$ cat config.mk
export PLATFORM = asap7
export DESIGN_NAME = note_judge
export DESIGN_NICKNAME = d
export VERILOG_FILES = /design/src/rtl/note_judge_pkg.sv /design/src/rtl/note_judge_key_sync_edge.sv /design/src/rtl/note_judge.sv
export SDC_FILE = /design/constraint.sdc
export NUM_CORES = 1
export LEC_CHECK = 0
export CAP_MARGIN = 20
export CORE_MARGIN = 2.5
export CORE_UTILIZATION = 25
export CORNER = TC
export DETAILED_ROUTE_END_ITERATION = 16
export DONT_BUFFER_PORTS = 1
export GPL_TIMING_DRIVEN = 0
export SETUP_SLACK_MARGIN = 2.0
export SLEW_MARGIN = 25
export SYNTH_ARGS = -nofsm -noshare
export SYNTH_HDL_FRONTEND = slang
export SYNTH_SLANG_ARGS = --single-unit
$ cat constraint.sdc
# times in ps, capacitances in fF
create_clock -name clk -period 1170 [get_ports clk]
set_clock_uncertainty 15 [all_clocks]
set_input_delay 58.5 -clock clk [delete_from_list [all_inputs] [get_ports clk]]
set_output_delay 58.5 -clock clk [all_outputs]
set_load 2 [all_outputs]
$ cat src/rtl/note_judge_pkg.sv
// Shared definitions for the rhythm-game note judge and the LED controller:
// judge codes, game FSM encoding and score increments.
package note_judge_pkg;

    typedef enum logic [1:0] {
        JUDGE_NONE    = 2'b00,
        JUDGE_MISS    = 2'b01,
        JUDGE_NORMAL  = 2'b10,
        JUDGE_PERFECT = 2'b11
    } judge_t;

    typedef enum logic [1:0] {
        ST_IDLE   = 2'b00,
        ST_ARMED  = 2'b01,
        ST_ACTIVE = 2'b10,
        ST_OVER   = 2'b11
    } state_t;

    localparam logic [15:0] SCORE_PERFECT = 16'd3;
    localparam logic [15:0] SCORE_NORMAL  = 16'd1;
    localparam logic [15:0] SCORE_MISS    = 16'd0;

    function automatic logic [15:0] score_inc(input judge_t judge);
        logic [15:0] inc;
        case (judge)
            JUDGE_PERFECT: inc = SCORE_PERFECT;
            JUDGE_NORMAL:  inc = SCORE_NORMAL;
            default:       inc = SCORE_MISS;
        endcase
        return inc;
    endfunction

    // Score accumulation clamps at the top of the 16-bit range.
    function automatic logic [15:0] sat_add16(input logic [15:0] a, input logic [15:0] b);
        logic [16:0] sum;
        sum = {1'b0, a} + {1'b0, b};
        return sum[16] ? 16'hFFFF : sum[15:0];
    endfunction

endpackage

$ cat src/rtl/note_judge_key_sync_edge.sv
// Brings the asynchronous player button into the clk domain and turns each
// press into a single-cycle pulse.
module key_sync_edge (
    input  logic clk,
    input  logic rst,
    input  logic key,
    output logic press
);

    logic sync1;
    logic sync2;
    logic prev;

    always_ff @(posedge clk or posedge rst) begin
        if (rst) begin
            sync1 <= 1'b0;
            sync2 <= 1'b0;
            prev  <= 1'b0;
        end else begin
            sync1 <= key;
            sync2 <= sync1;
            prev  <= sync2;
        end
    end

    assign press = sync2 & ~prev;

endmodule

$ cat src/rtl/note_judge.sv
// Rhythm-game note judge: times button presses against a window centred on
// each note's target line and keeps score, combo and game-over state.
module note_judge
    import note_judge_pkg::*;
#(
    parameter int PERFECT_WIN = 30,
    parameter int NORMAL_WIN  = 100,
    parameter int HOLD_MS     = 200,
    parameter int TOTAL_NOTES = 64,
    parameter int MAX_MISS    = 10
) (
    input  logic        clk,
    input  logic        rst,
    input  logic        i_tick,
    input  logic        i_start,
    input  logic        i_note,
    input  logic        i_key,
    output logic [1:0]  o_judge,
    output logic        o_game_over,
    output logic [15:0] o_score,
    output logic [7:0]  o_combo,
    output logic [7:0]  o_max_combo,
    output logic [1:0]  dbg_state
);

    localparam int WIN_LAST_I = 2 * NORMAL_WIN;
    localparam int WIN_W      = $clog2(WIN_LAST_I + 1);
    localparam int HOLD_W     = $clog2(HOLD_MS + 1);
    localparam int NOTE_W     = $clog2(TOTAL_NOTES + 1);
    localparam int MISS_W     = $clog2(MAX_MISS + 1);

    localparam logic [WIN_W-1:0] WIN_CENTER = WIN_W'(NORMAL_WIN);
    localparam logic [WIN_W-1:0] WIN_LAST   = WIN_W'(WIN_LAST_I);
    localparam logic [WIN_W-1:0] PERFECT_D  = WIN_W'(PERFECT_WIN);

    state_t            state;
    state_t            state_next;
    logic [WIN_W-1:0]  win_cnt;
    logic [WIN_W-1:0]  win_next;
    logic [WIN_W-1:0]  win_dist;
    logic              press;
    logic              judge_fire;
    judge_t            judge_code;
    judge_t            judge_q;
    logic [HOLD_W-1:0] hold_cnt;
    logic [NOTE_W-1:0] note_cnt;
    logic [MISS_W-1:0] miss_cnt;
    logic              last_note;
    logic              last_miss;
    logic [7:0]        combo_up;

    key_sync_edge u_key (
        .clk   (clk),
        .rst   (rst),
        .key   (i_key),
        .press (press)
    );

    // Distance from the target line, in ms, of the note currently in flight.
    assign win_dist  = (win_cnt >= WIN_CENTER) ? (win_cnt - WIN_CENTER)
                                               : (WIN_CENTER - win_cnt);
    assign last_note = (note_cnt == NOTE_W'(TOTAL_NOTES - 1));
    assign last_miss = (miss_cnt == MISS_W'(MAX_MISS - 1));
    assign combo_up  = (o_combo == 8'hFF) ? 8'hFF : (o_combo + 8'd1);

    always_ff @(posedge clk or posedge rst) begin
        if (rst) begin
            state   <= ST_IDLE;
            win_cnt <= '0;
        end else begin
            state   <= state_next;
            win_cnt <= win_next;
        end
    end

    // A press always wins over a simultaneous note arrival or timeout; the
    // timeout fires on the tick that would carry win_cnt past WIN_LAST.
    always_comb begin
        state_next = state;
        win_next   = win_cnt;
        judge_fire = 1'b0;
        judge_code = JUDGE_NONE;
        if (i_start) begin
            state_next = ST_ARMED;
            win_next   = '0;
        end else begin
            case (state)
                ST_ARMED: begin
                    if (i_note) begin
                        state_next = ST_ACTIVE;
                        win_next   = '0;
                    end
                end
                ST_ACTIVE: begin
                    if (press) begin
                        judge_fire = 1'b1;
                        judge_code = (win_dist <= PERFECT_D) ? JUDGE_PERFECT : JUDGE_NORMAL;
                        if (i_note) begin
                            win_next = '0;
                        end else begin
                            state_next = ST_ARMED;
                        end
                    end else if (i_note) begin
                        judge_fire = 1'b1;
                        judge_code = JUDGE_MISS;
                        win_next   = '0;
                    end else if (i_tick) begin
                        if (win_cnt == WIN_LAST) begin
                            judge_fire = 1'b1;
                            judge_code = JUDGE_MISS;
                            state_next = ST_ARMED;
                        end else begin
                            win_next = win_cnt + WIN_W'(1);
                        end
                    end
                end
                default: begin
                end
            endcase
            if (judge_fire && (last_note || ((judge_code == JUDGE_MISS) && last_miss))) begin
                state_next = ST_OVER;
            end
        end
    end

    // Judgement display: reload on every judgement, count down on ticks,
    // and keep running in OVER so the final judgement completes its hold.
    always_ff @(posedge clk or posedge rst) begin
        if (rst) begin
            judge_q  <= JUDGE_NONE;
            hold_cnt <= '0;
        end else if (i_start) begin
            judge_q  <= JUDGE_NONE;
            hold_cnt <= '0;
        end else if (judge_fire) begin
            judge_q  <= judge_code;
            hold_cnt <= HOLD_W'(HOLD_MS);
        end else if (i_tick && (hold_cnt != '0)) begin
            hold_cnt <= hold_cnt - HOLD_W'(1);
            if (hold_cnt == HOLD_W'(1)) begin
                judge_q <= JUDGE_NONE;
            end
        end
    end

    always_ff @(posedge clk or posedge rst) begin
        if (rst) begin
            o_score     <= '0;
            o_combo     <= '0;
            o_max_combo <= '0;
            note_cnt    <= '0;
            miss_cnt    <= '0;
        end else if (i_start) begin
            o_score     <= '0;
            o_combo     <= '0;
            o_max_combo <= '0;
            note_cnt    <= '0;
            miss_cnt    <= '0;
        end else if (judge_fire) begin
            o_score  <= sat_add16(o_score, score_inc(judge_code));
            note_cnt <= note_cnt + NOTE_W'(1);
            if (judge_code == JUDGE_MISS) begin
                o_combo  <= '0;
                miss_cnt <= miss_cnt + MISS_W'(1);
            end else begin
                o_combo <= combo_up;
                if (combo_up > o_max_combo) begin
                    o_max_combo <= combo_up;
                end
            end
        end
    end

    assign o_judge     = judge_q;
    assign o_game_over = (state == ST_OVER);
    assign dbg_state   = state;

endmodule
==> results.sh, run 1 <==
export IMPL_layout_setup_ws_ps=605.3
export IMPL_drt_initial_drc_count=86
export IMPL_grt_ovfl_total=0
export IMPL_startpoint_type="register"
export IMPL_dr_wl_m4_um=141
export IMPL_worstMarginPinSlew_ps=73.68
export IMPL_p_leak_nw=45.79
export IMPL_gr_usage_all_layers_pct=3.839
export IMPL_top_layer_used="M5"
export IMPL_numPortBuffers=0
export IMPL_chipWidth_um=19.95
export IMPL_crit_path_max_incr_delay_ps=77
export IMPL_whs_ps=12.19
export IMPL_slew_headroom_pct=76.98
export IMPL_cts_sinks=66
export IMPL_yosysSeqAreaShare_pct=44.78
export IMPL_insertedDiodeCount=0
export IMPL_place_congestion=0.5501
export IMPL_htree_levels=3
export IMPL_final_cell_count_no_fill=589
export IMPL_dpl_hpwl_um=956.4
export IMPL_fin_nets=483
export IMPL_vdd_ir_drop_max_mv=0.6418
export IMPL_drc=0
export IMPL_start_util_pct=25.71
export IMPL_synthCells=393
export IMPL_grt_pass1_vias=3544
export IMPL_hold_path_class="input port to register"
export IMPL_boundaryPins=43
export IMPL_multi_input_area_um2=26.64
export IMPL_netlist_area_um2=55.87
export IMPL_ff_latch_area_um2=25.02
export IMPL_pre_cts_ws_ps=610.2
export IMPL_min_period_ps=564.7
export IMPL_crit_arrival_ps=597
export IMPL_cp_cell_sequence="INVx1, OR5x1, BUFx2, NOR2x1, FAx1, OR4x1, OR4x2, OR4x1, OR3x2, AND2x4, AO221x1, INVx2"
export IMPL_syn_area_per_cell_um2=0.1422
export IMPL_finalPower_uw=131.9
export IMPL_status="finished, final reports clean"
export IMPL_hold_buffers=5
export IMPL_die_area_um2=398.0
export IMPL_vias_per_cell=6.698
export IMPL_wl_per_cell_um=2.136
export IMPL_cts_buffers=9
export IMPL_first_pass_iters=4
export IMPL_max_freq_mhz=1771
export IMPL_clk_pin_slew_ps=21
export IMPL_hold_viol_final=0
export IMPL_slew_viol_final=0
export IMPL_die_h_um=19.95
export IMPL_area_delta_synth_final_pct=15.84
export IMPL_required_ps=1203
export IMPL_critPathMaxFanout=8
export IMPL_synth_distinct_cells=40
export IMPL_cpMostUsedCell="OR4x1"
export IMPL_cts_tree="built"
export IMPL_cellPowerDensity_mw_per_mm2=2038
export IMPL_clk_latency_ps=64
export IMPL_vias=3945
export IMPL_critical_path_class="register to register"
export IMPL_grt_max_degree=35
export IMPL_final_antenna_net_count=0
export IMPL_grt_pass1_wl_um=1923
export IMPL_placed_area_um2=62.53
export IMPL_cpMaxStageDelayCell="DFFASRHQNx1"
export IMPL_layout_drive_gt1_share_pct=24.12
export IMPL_ys_warnings_count=1
export IMPL_timing_setup_tns_ps=0
export IMPL_setup_violations=0
export IMPL_end_kind="register"
export IMPL_ys_ff_latch=66
export IMPL_cap_violations=0
export IMPL_placed_cells=568
export IMPL_row_count=54
export IMPL_m2Wirelength_um=489
export IMPL_post_cts_resized=0
export IMPL_clock_path_buffers=2
export IMPL_dr_wl_m3_um=609
export IMPL_post_route_util_pct=29.78
export IMPL_num_fill_cells=1004
export IMPL_post_cts_repair_setup_buffers=0
export IMPL_cts_root_buf="BUFx4"
export IMPL_core_region_area_um2=217.3
export IMPL_final_design_area_no_fill_um2=64.72
export IMPL_grt_setup_unrepaired="false"
export IMPL_period_share_pct=48.26
export IMPL_routed_wl_um=1258
export IMPL_final_cell_mix="DFFASRHQNx1 (66), TIEHIx1 (66), INVx1 (56)"
## cells by family (layout without fill, tap and decap cells)
| group | Yosys count | in the layout | share of synthesized area [%] |
|---|---|---|---|
| compound gates | 100 | 100 | 21.27 |
| xor+xnor | 14 | 14 | 4.019 |
| fa+ha+maj | 2 | 2 | 0.6002 |
| buf+inv | 80 | 103 | 7.463 |
| flops | 66 | 66 | 44.78 |
| other cells | 1 | 66 | 0.07829 |
| simple gates | 130 | 130 | 21.79 |
## report_power, final
part	switching, mW	total (mW)	internal [mW]
clock network	0.0249	0.0512	0.0263
registers	0.00353	0.0476	0.0441
logic	0.0163	0.0331	0.0168
## Yosys cell counts, drive strengths merged
cell | count | area [um2]
AOI21 | 10 | 1.166
OR2 | 5 | 0.4374
OA21 | 16 | 1.633
AOI221 | 2 | 0.4082
AOI22 | 1 | 0.1458
TIEHI | 1 | 0.04374
AND3 | 20 | 1.779
BUF | 17 | 1.327
OR3 | 21 | 1.852
OA22 | 2 | 0.2916
XOR2 | 5 | 0.8019
XNOR2 | 9 | 1.443
DFFASRHQN | 66 | 25.02
AO211 | 1 | 0.2333
NOR3 | 2 | 0.3208
AO221 | 7 | 1.021
AOI211 | 2 | 0.3499
OAI22 | 3 | 0.4374
OR4 | 13 | 1.356
OAI21 | 19 | 2.216
AND5 | 1 | 0.1166
OA211 | 3 | 0.3499
NOR2 | 13 | 1.137
OR5 | 8 | 0.9331
FA | 1 | 0.2041
MAJ | 1 | 0.1312
AND2 | 22 | 1.983
INV | 63 | 2.843
AO21 | 13 | 1.137
NAND2 | 20 | 1.750
AND4 | 5 | 0.5103
AO22 | 3 | 0.3937
AO32 | 18 | 2.100
## metal layers
layer / GRT usage (%) / up-vias
M7: 0 / -
M6: 0 / 0
M5: 0.6891 / 0
M4: 2.262 / 28
M3: 7.485 / 189
M2: 8.305 / 2252
M1: - / 1476
## flip-flops by register name, summed over array words and instances (netlist names)
register and count:
o_combo 8, o_max_combo 8, o_judge 2, o_score 16
u_key.prev 1, note_cnt 7, u_key.sync1 1, miss_cnt 4
dbg_state 2, hold_cnt 8, win_cnt 8, u_key.sync2 1
## final timing paths
check / from / end / slack (ps) / cells after the start
max: dbg_state[0]$_DFFE_PP0P_ / o_score[3]$_DFFE_PP0P_ / 605 / 12
min: i_tick / hold_cnt[0]$_DFFE_PP0P_ / 12 / 3
max reg2reg: dbg_state[0]$_DFFE_PP0P_ / o_score[3]$_DFFE_PP0P_ / 605 / 12
min reg2reg: u_key.sync1$_DFF_PP0_ / u_key.sync2$_DFF_PP0_ / 29 / 1
max in group asynchronous: rst / o_max_combo[0]$_DFFE_PP0P_ / 1068 / 5
min in group asynchronous: rst / note_cnt[6]$_DFFE_PP0P_ / 15 / 4
## critical path, delay by kind of cell (launching register included)
kind                     cells  cell delay (ps)
AO/OA/AOI/OAI                1               35
adder cells (fa/ha/maj)      1               37
buffers and inverters        3               73
flip-flops                   1               77
AND/OR/NAND/NOR              7              308
## final cells by class
cell class	instances	area share, %
multi-input cells	246	41.16
inverters	63	4.438
plain buffers	17	2.050
flip-flops and latches	66	38.66
well taps	108	4.866
repair buffers	7	1.554
tie cells	66	4.460
clock inverters	3	0.3379
clock buffers	13	2.478
Power figures use the tool's default switching activity.
==> run 2: changes to the inputs <==
--- a/config.mk
+++ b/config.mk
@@ -5,6 +5,7 @@
 export SDC_FILE = /design/constraint.sdc
 export NUM_CORES = 1
 export LEC_CHECK = 0
+export ABC_AREA = 1
 export CAP_MARGIN = 20
 export CORE_MARGIN = 2.5
 export CORE_UTILIZATION = 25
==> constraint.sdc (replaced) <==
# times in ps, capacitances in fF
create_clock -name clk -period 458 [get_ports clk]
set_clock_uncertainty 15 [all_clocks]
set_input_delay 22.9 -clock clk [delete_from_list [all_inputs] [get_ports clk]]
set_output_delay 22.9 -clock clk [all_outputs]
set_load 2 [all_outputs]
==> run 2 against run 1 <==
Via count rose by 10%. Sequential power rose to 2.8 times the previous value. Largest power group is now sequential cells. Critical endpoint is now o_score[1]$_DFFE_PP0P_. Non-clock buffer count rose by 22. Combinational power rose to 3.7 times the previous value. Global-route usage rose by 0.083 points. Critical path type unchanged. Clock power rose to 2.5 times the previous value. Worst setup slack got worse by 600 ps. First-iteration DRC count rose by 13%. Critical path depth rose by 4. Total power rose to 2.9 times the previous value. Worst hold slack got worse by 6.8 ps.
==> results.sh, run 2 <==
export IMPL_status="finished, final reports clean"
export IMPL_ys_ff_latch=66
export IMPL_synth_main_ff_cell="DFFASRHQNx1"
export IMPL_startpoint_type="register"
export IMPL_clock_path_buffers=2
export IMPL_hold_viol_final=0
export IMPL_synthArstFlopShare_pct=100.0
export IMPL_yosysMostFrequentCell="INVx1"
export IMPL_start_util_pct=25.77
export IMPL_dr_wl_m3_um=617
export IMPL_critPathMaxFanout=8
export IMPL_final_common_cell="INVx1"
export IMPL_end_kind="register"
export IMPL_drt_initial_drc_count=97
export IMPL_clk_pin_slew_ps=21
export IMPL_synth_largest_area_cell="DFFASRHQNx1"
export IMPL_grt_pass1_vias=3852
export IMPL_timing_setup_tns_ps=0
export IMPL_crit_path_max_incr_delay_ps=71
export IMPL_cts_root_buf="BUFx4"
export IMPL_row_count=56
export IMPL_syn_area_per_cell_um2=0.1337
export IMPL_critical_path_class="register to register"
export IMPL_cts_sinks=66
export IMPL_dr_wl_m4_um=166
export IMPL_hold_path_class="input port to register"
export IMPL_die_h_um=20.52
export IMPL_cellPowerDensity_mw_per_mm2=5363
export IMPL_p_leak_nw=55.16
export IMPL_setup_violations=0
export IMPL_worst_path_buf_inv=2
export IMPL_core_region_area_um2=233.5
export IMPL_clk_latency_ps=63
export IMPL_ys_warnings_count=1
export IMPL_min_period_ps=452.0
export IMPL_synth_distinct_cells=35
export IMPL_fin_nets=568
export IMPL_worstMarginPinSlew_ps=103.1
export IMPL_vdd_ir_drop_max_mv=1.634
export IMPL_vias_per_cell=6.425
export IMPL_grt_ovfl_total=0
export IMPL_finalPower_uw=385.4
export IMPL_layout_setup_ws_ps=5.952
export IMPL_synth_commonest_cells="INVx1 (75), DFFASRHQNx1 (66), OAI21x1 (35)"
export IMPL_netlist_area_um2=60.19
export IMPL_layout_drive_gt1_share_pct=24.96
export IMPL_cap_violations=0
export IMPL_whs_ps=5.374
export IMPL_routed_wl_um=1318
export IMPL_largest_reg_flops=16
export IMPL_ys_top_cells_by_area="DFFASRHQNx1 (42%), OAI21x1 (6.8%), INVx1 (5.5%)"
export IMPL_insertedDiodeCount=0
export IMPL_drc=0
export IMPL_final_design_area_no_fill_um2=71.85
export IMPL_die_area_um2=420.9
export IMPL_synth_top_area_share_pct=41.57
export IMPL_gr_usage_all_layers_pct=3.922
export IMPL_dpl_hpwl_um=989.6
export IMPL_crit_arrival_ps=481
export IMPL_yosysSeqAreaShare_pct=41.57
export IMPL_pre_cts_ws_ps=-34.26
export IMPL_required_ps=487
export IMPL_slew_headroom_pct=67.78
export IMPL_area_delta_synth_final_pct=19.38
export IMPL_top_layer_used="M5"
export IMPL_cts_buffers=9
export IMPL_place_congestion=0.5364
export IMPL_placed_area_um2=67.14
export IMPL_numPortBuffers=0
export IMPL_vias=4350
export IMPL_htree_levels=3
export IMPL_cp_cell_sequence="AND3x1, OA21x2, OR3x1, NAND2x1, NAND2x1, INVx1, FAx1, NOR2x1, AND2x4, NAND2x2, NOR2x2, AND3x4, AND3x4, INVx6, NAND2x2, AO32x1"
export IMPL_first_pass_iters=4
export IMPL_final_cell_mix="INVx1 (73), DFFASRHQNx1 (66), TIEHIx1 (66)"
export IMPL_grt_pass1_wl_um=2081
export IMPL_grt_setup_unrepaired="true"
export IMPL_cts_tree="built"
export IMPL_m2Wirelength_um=511
export IMPL_final_antenna_net_count=0
export IMPL_boundaryPins=43
export IMPL_wl_per_cell_um=1.947
export IMPL_cpMaxStageDelayCell="DFFASRHQNx1"
export IMPL_period_share_pct=98.70
export IMPL_regMostFlops="o_score"
export IMPL_max_freq_mhz=2212
export IMPL_path_delay_family="simple AND/OR/NAND/NOR gates"
export IMPL_grt_max_degree=34
export IMPL_slew_viol_final=0
export IMPL_synthCells=450
export IMPL_chipWidth_um=20.52
[run 2: cell types whose count changed after synthesis, sizes merged, moves of 12 or more]
cell / delta
OR3: -12
OR4: -12
NOR2: +21
AO21: +21
INV: +28
OAI21: +16
[run 2: per-stage QoR]
stage | instances | util (%)
floorplan | 515 | -
global placement | 627 | 28.50
detailed placement | 629 | 28.75
CTS | 674 | 30.63
global route | 677 | 30.77
finish | 677 | 30.77
[run 2: what timing repair did]
action                     CTS  global route
hold buffers                16             0
gates cloned                 0             0
hold endpoints to repair    88             0
gates resized for setup      3             2
setup buffers               14             3
pin swaps                    9            10
setup endpoints to repair   16            11
[run 2: kinds of logic (layout without fill, tap and decap cells)]
group	Yosys count	count (layout)	synth area share, %
adders and majority gates	1	1	0.3391
xor gates and xnor gates	10	10	2.665
other	1	66	0.07267
buffers and inverters	102	152	8.454
AOI/OAI and AO/OA	129	129	23.55
and+or+nand+nor	141	141	23.35
DFF	66	66	41.57
[run 2: area by class of cell]
cell class | count | area [um2]
Multi-Input combinational cell | 281 | 30.50
Buffer | 11 | 0.8311
Clock buffer | 14 | 1.720
Clock inverter | 1 | 0.07290
Inverter | 91 | 4.345
Fill cell | 1123 | 161.7
Sequential cell | 66 | 25.02
Tap cell | 112 | 3.266
Timing Repair Buffer | 35 | 3.208
Tie cell | 66 | 2.887
[run 2: per-layer routing]
metal / vias up / track usage (%)
M1: 1649 / -
M2: 2457 / 8.675
M3: 212 / 7.240
M4: 32 / 2.550
M5: 0 / 0.7857
M6: 0 / 0
M7: - / 0
[run 2: worst paths after layout]
kind	start	endpoint	slack, ps	cells past startpoint
setup / recovery	win_cnt[4]$_DFFE_PP0P_	o_score[1]$_DFFE_PP0P_	6	16
hold / removal	i_note	dbg_state[1]$_DFFE_PP0P_	5	4
setup reg to reg	win_cnt[4]$_DFFE_PP0P_	o_score[1]$_DFFE_PP0P_	6	16
hold reg to reg	u_key.sync1$_DFF_PP0_	u_key.sync2$_DFF_PP0_	32	1
max in group asynchronous	rst	o_score[8]$_DFFE_PP0P_	340	6
min in group asynchronous	rst	hold_cnt[0]$_DFFE_PP0P_	11	5
[run 2: tightest hold or removal path, delay by kind of cell]
kind	cells	cell delay, ps
compound gates	2	38
buf+inv	1	22
simple gates	1	15
[run 2: power by group]
group / internal, mW / switching, mW
Clock: 0.0690 / 0.0608
Combinational: 0.0544 / 0.0689
Sequential: 0.119 / 0.0131
Total: 0.242 / 0.143
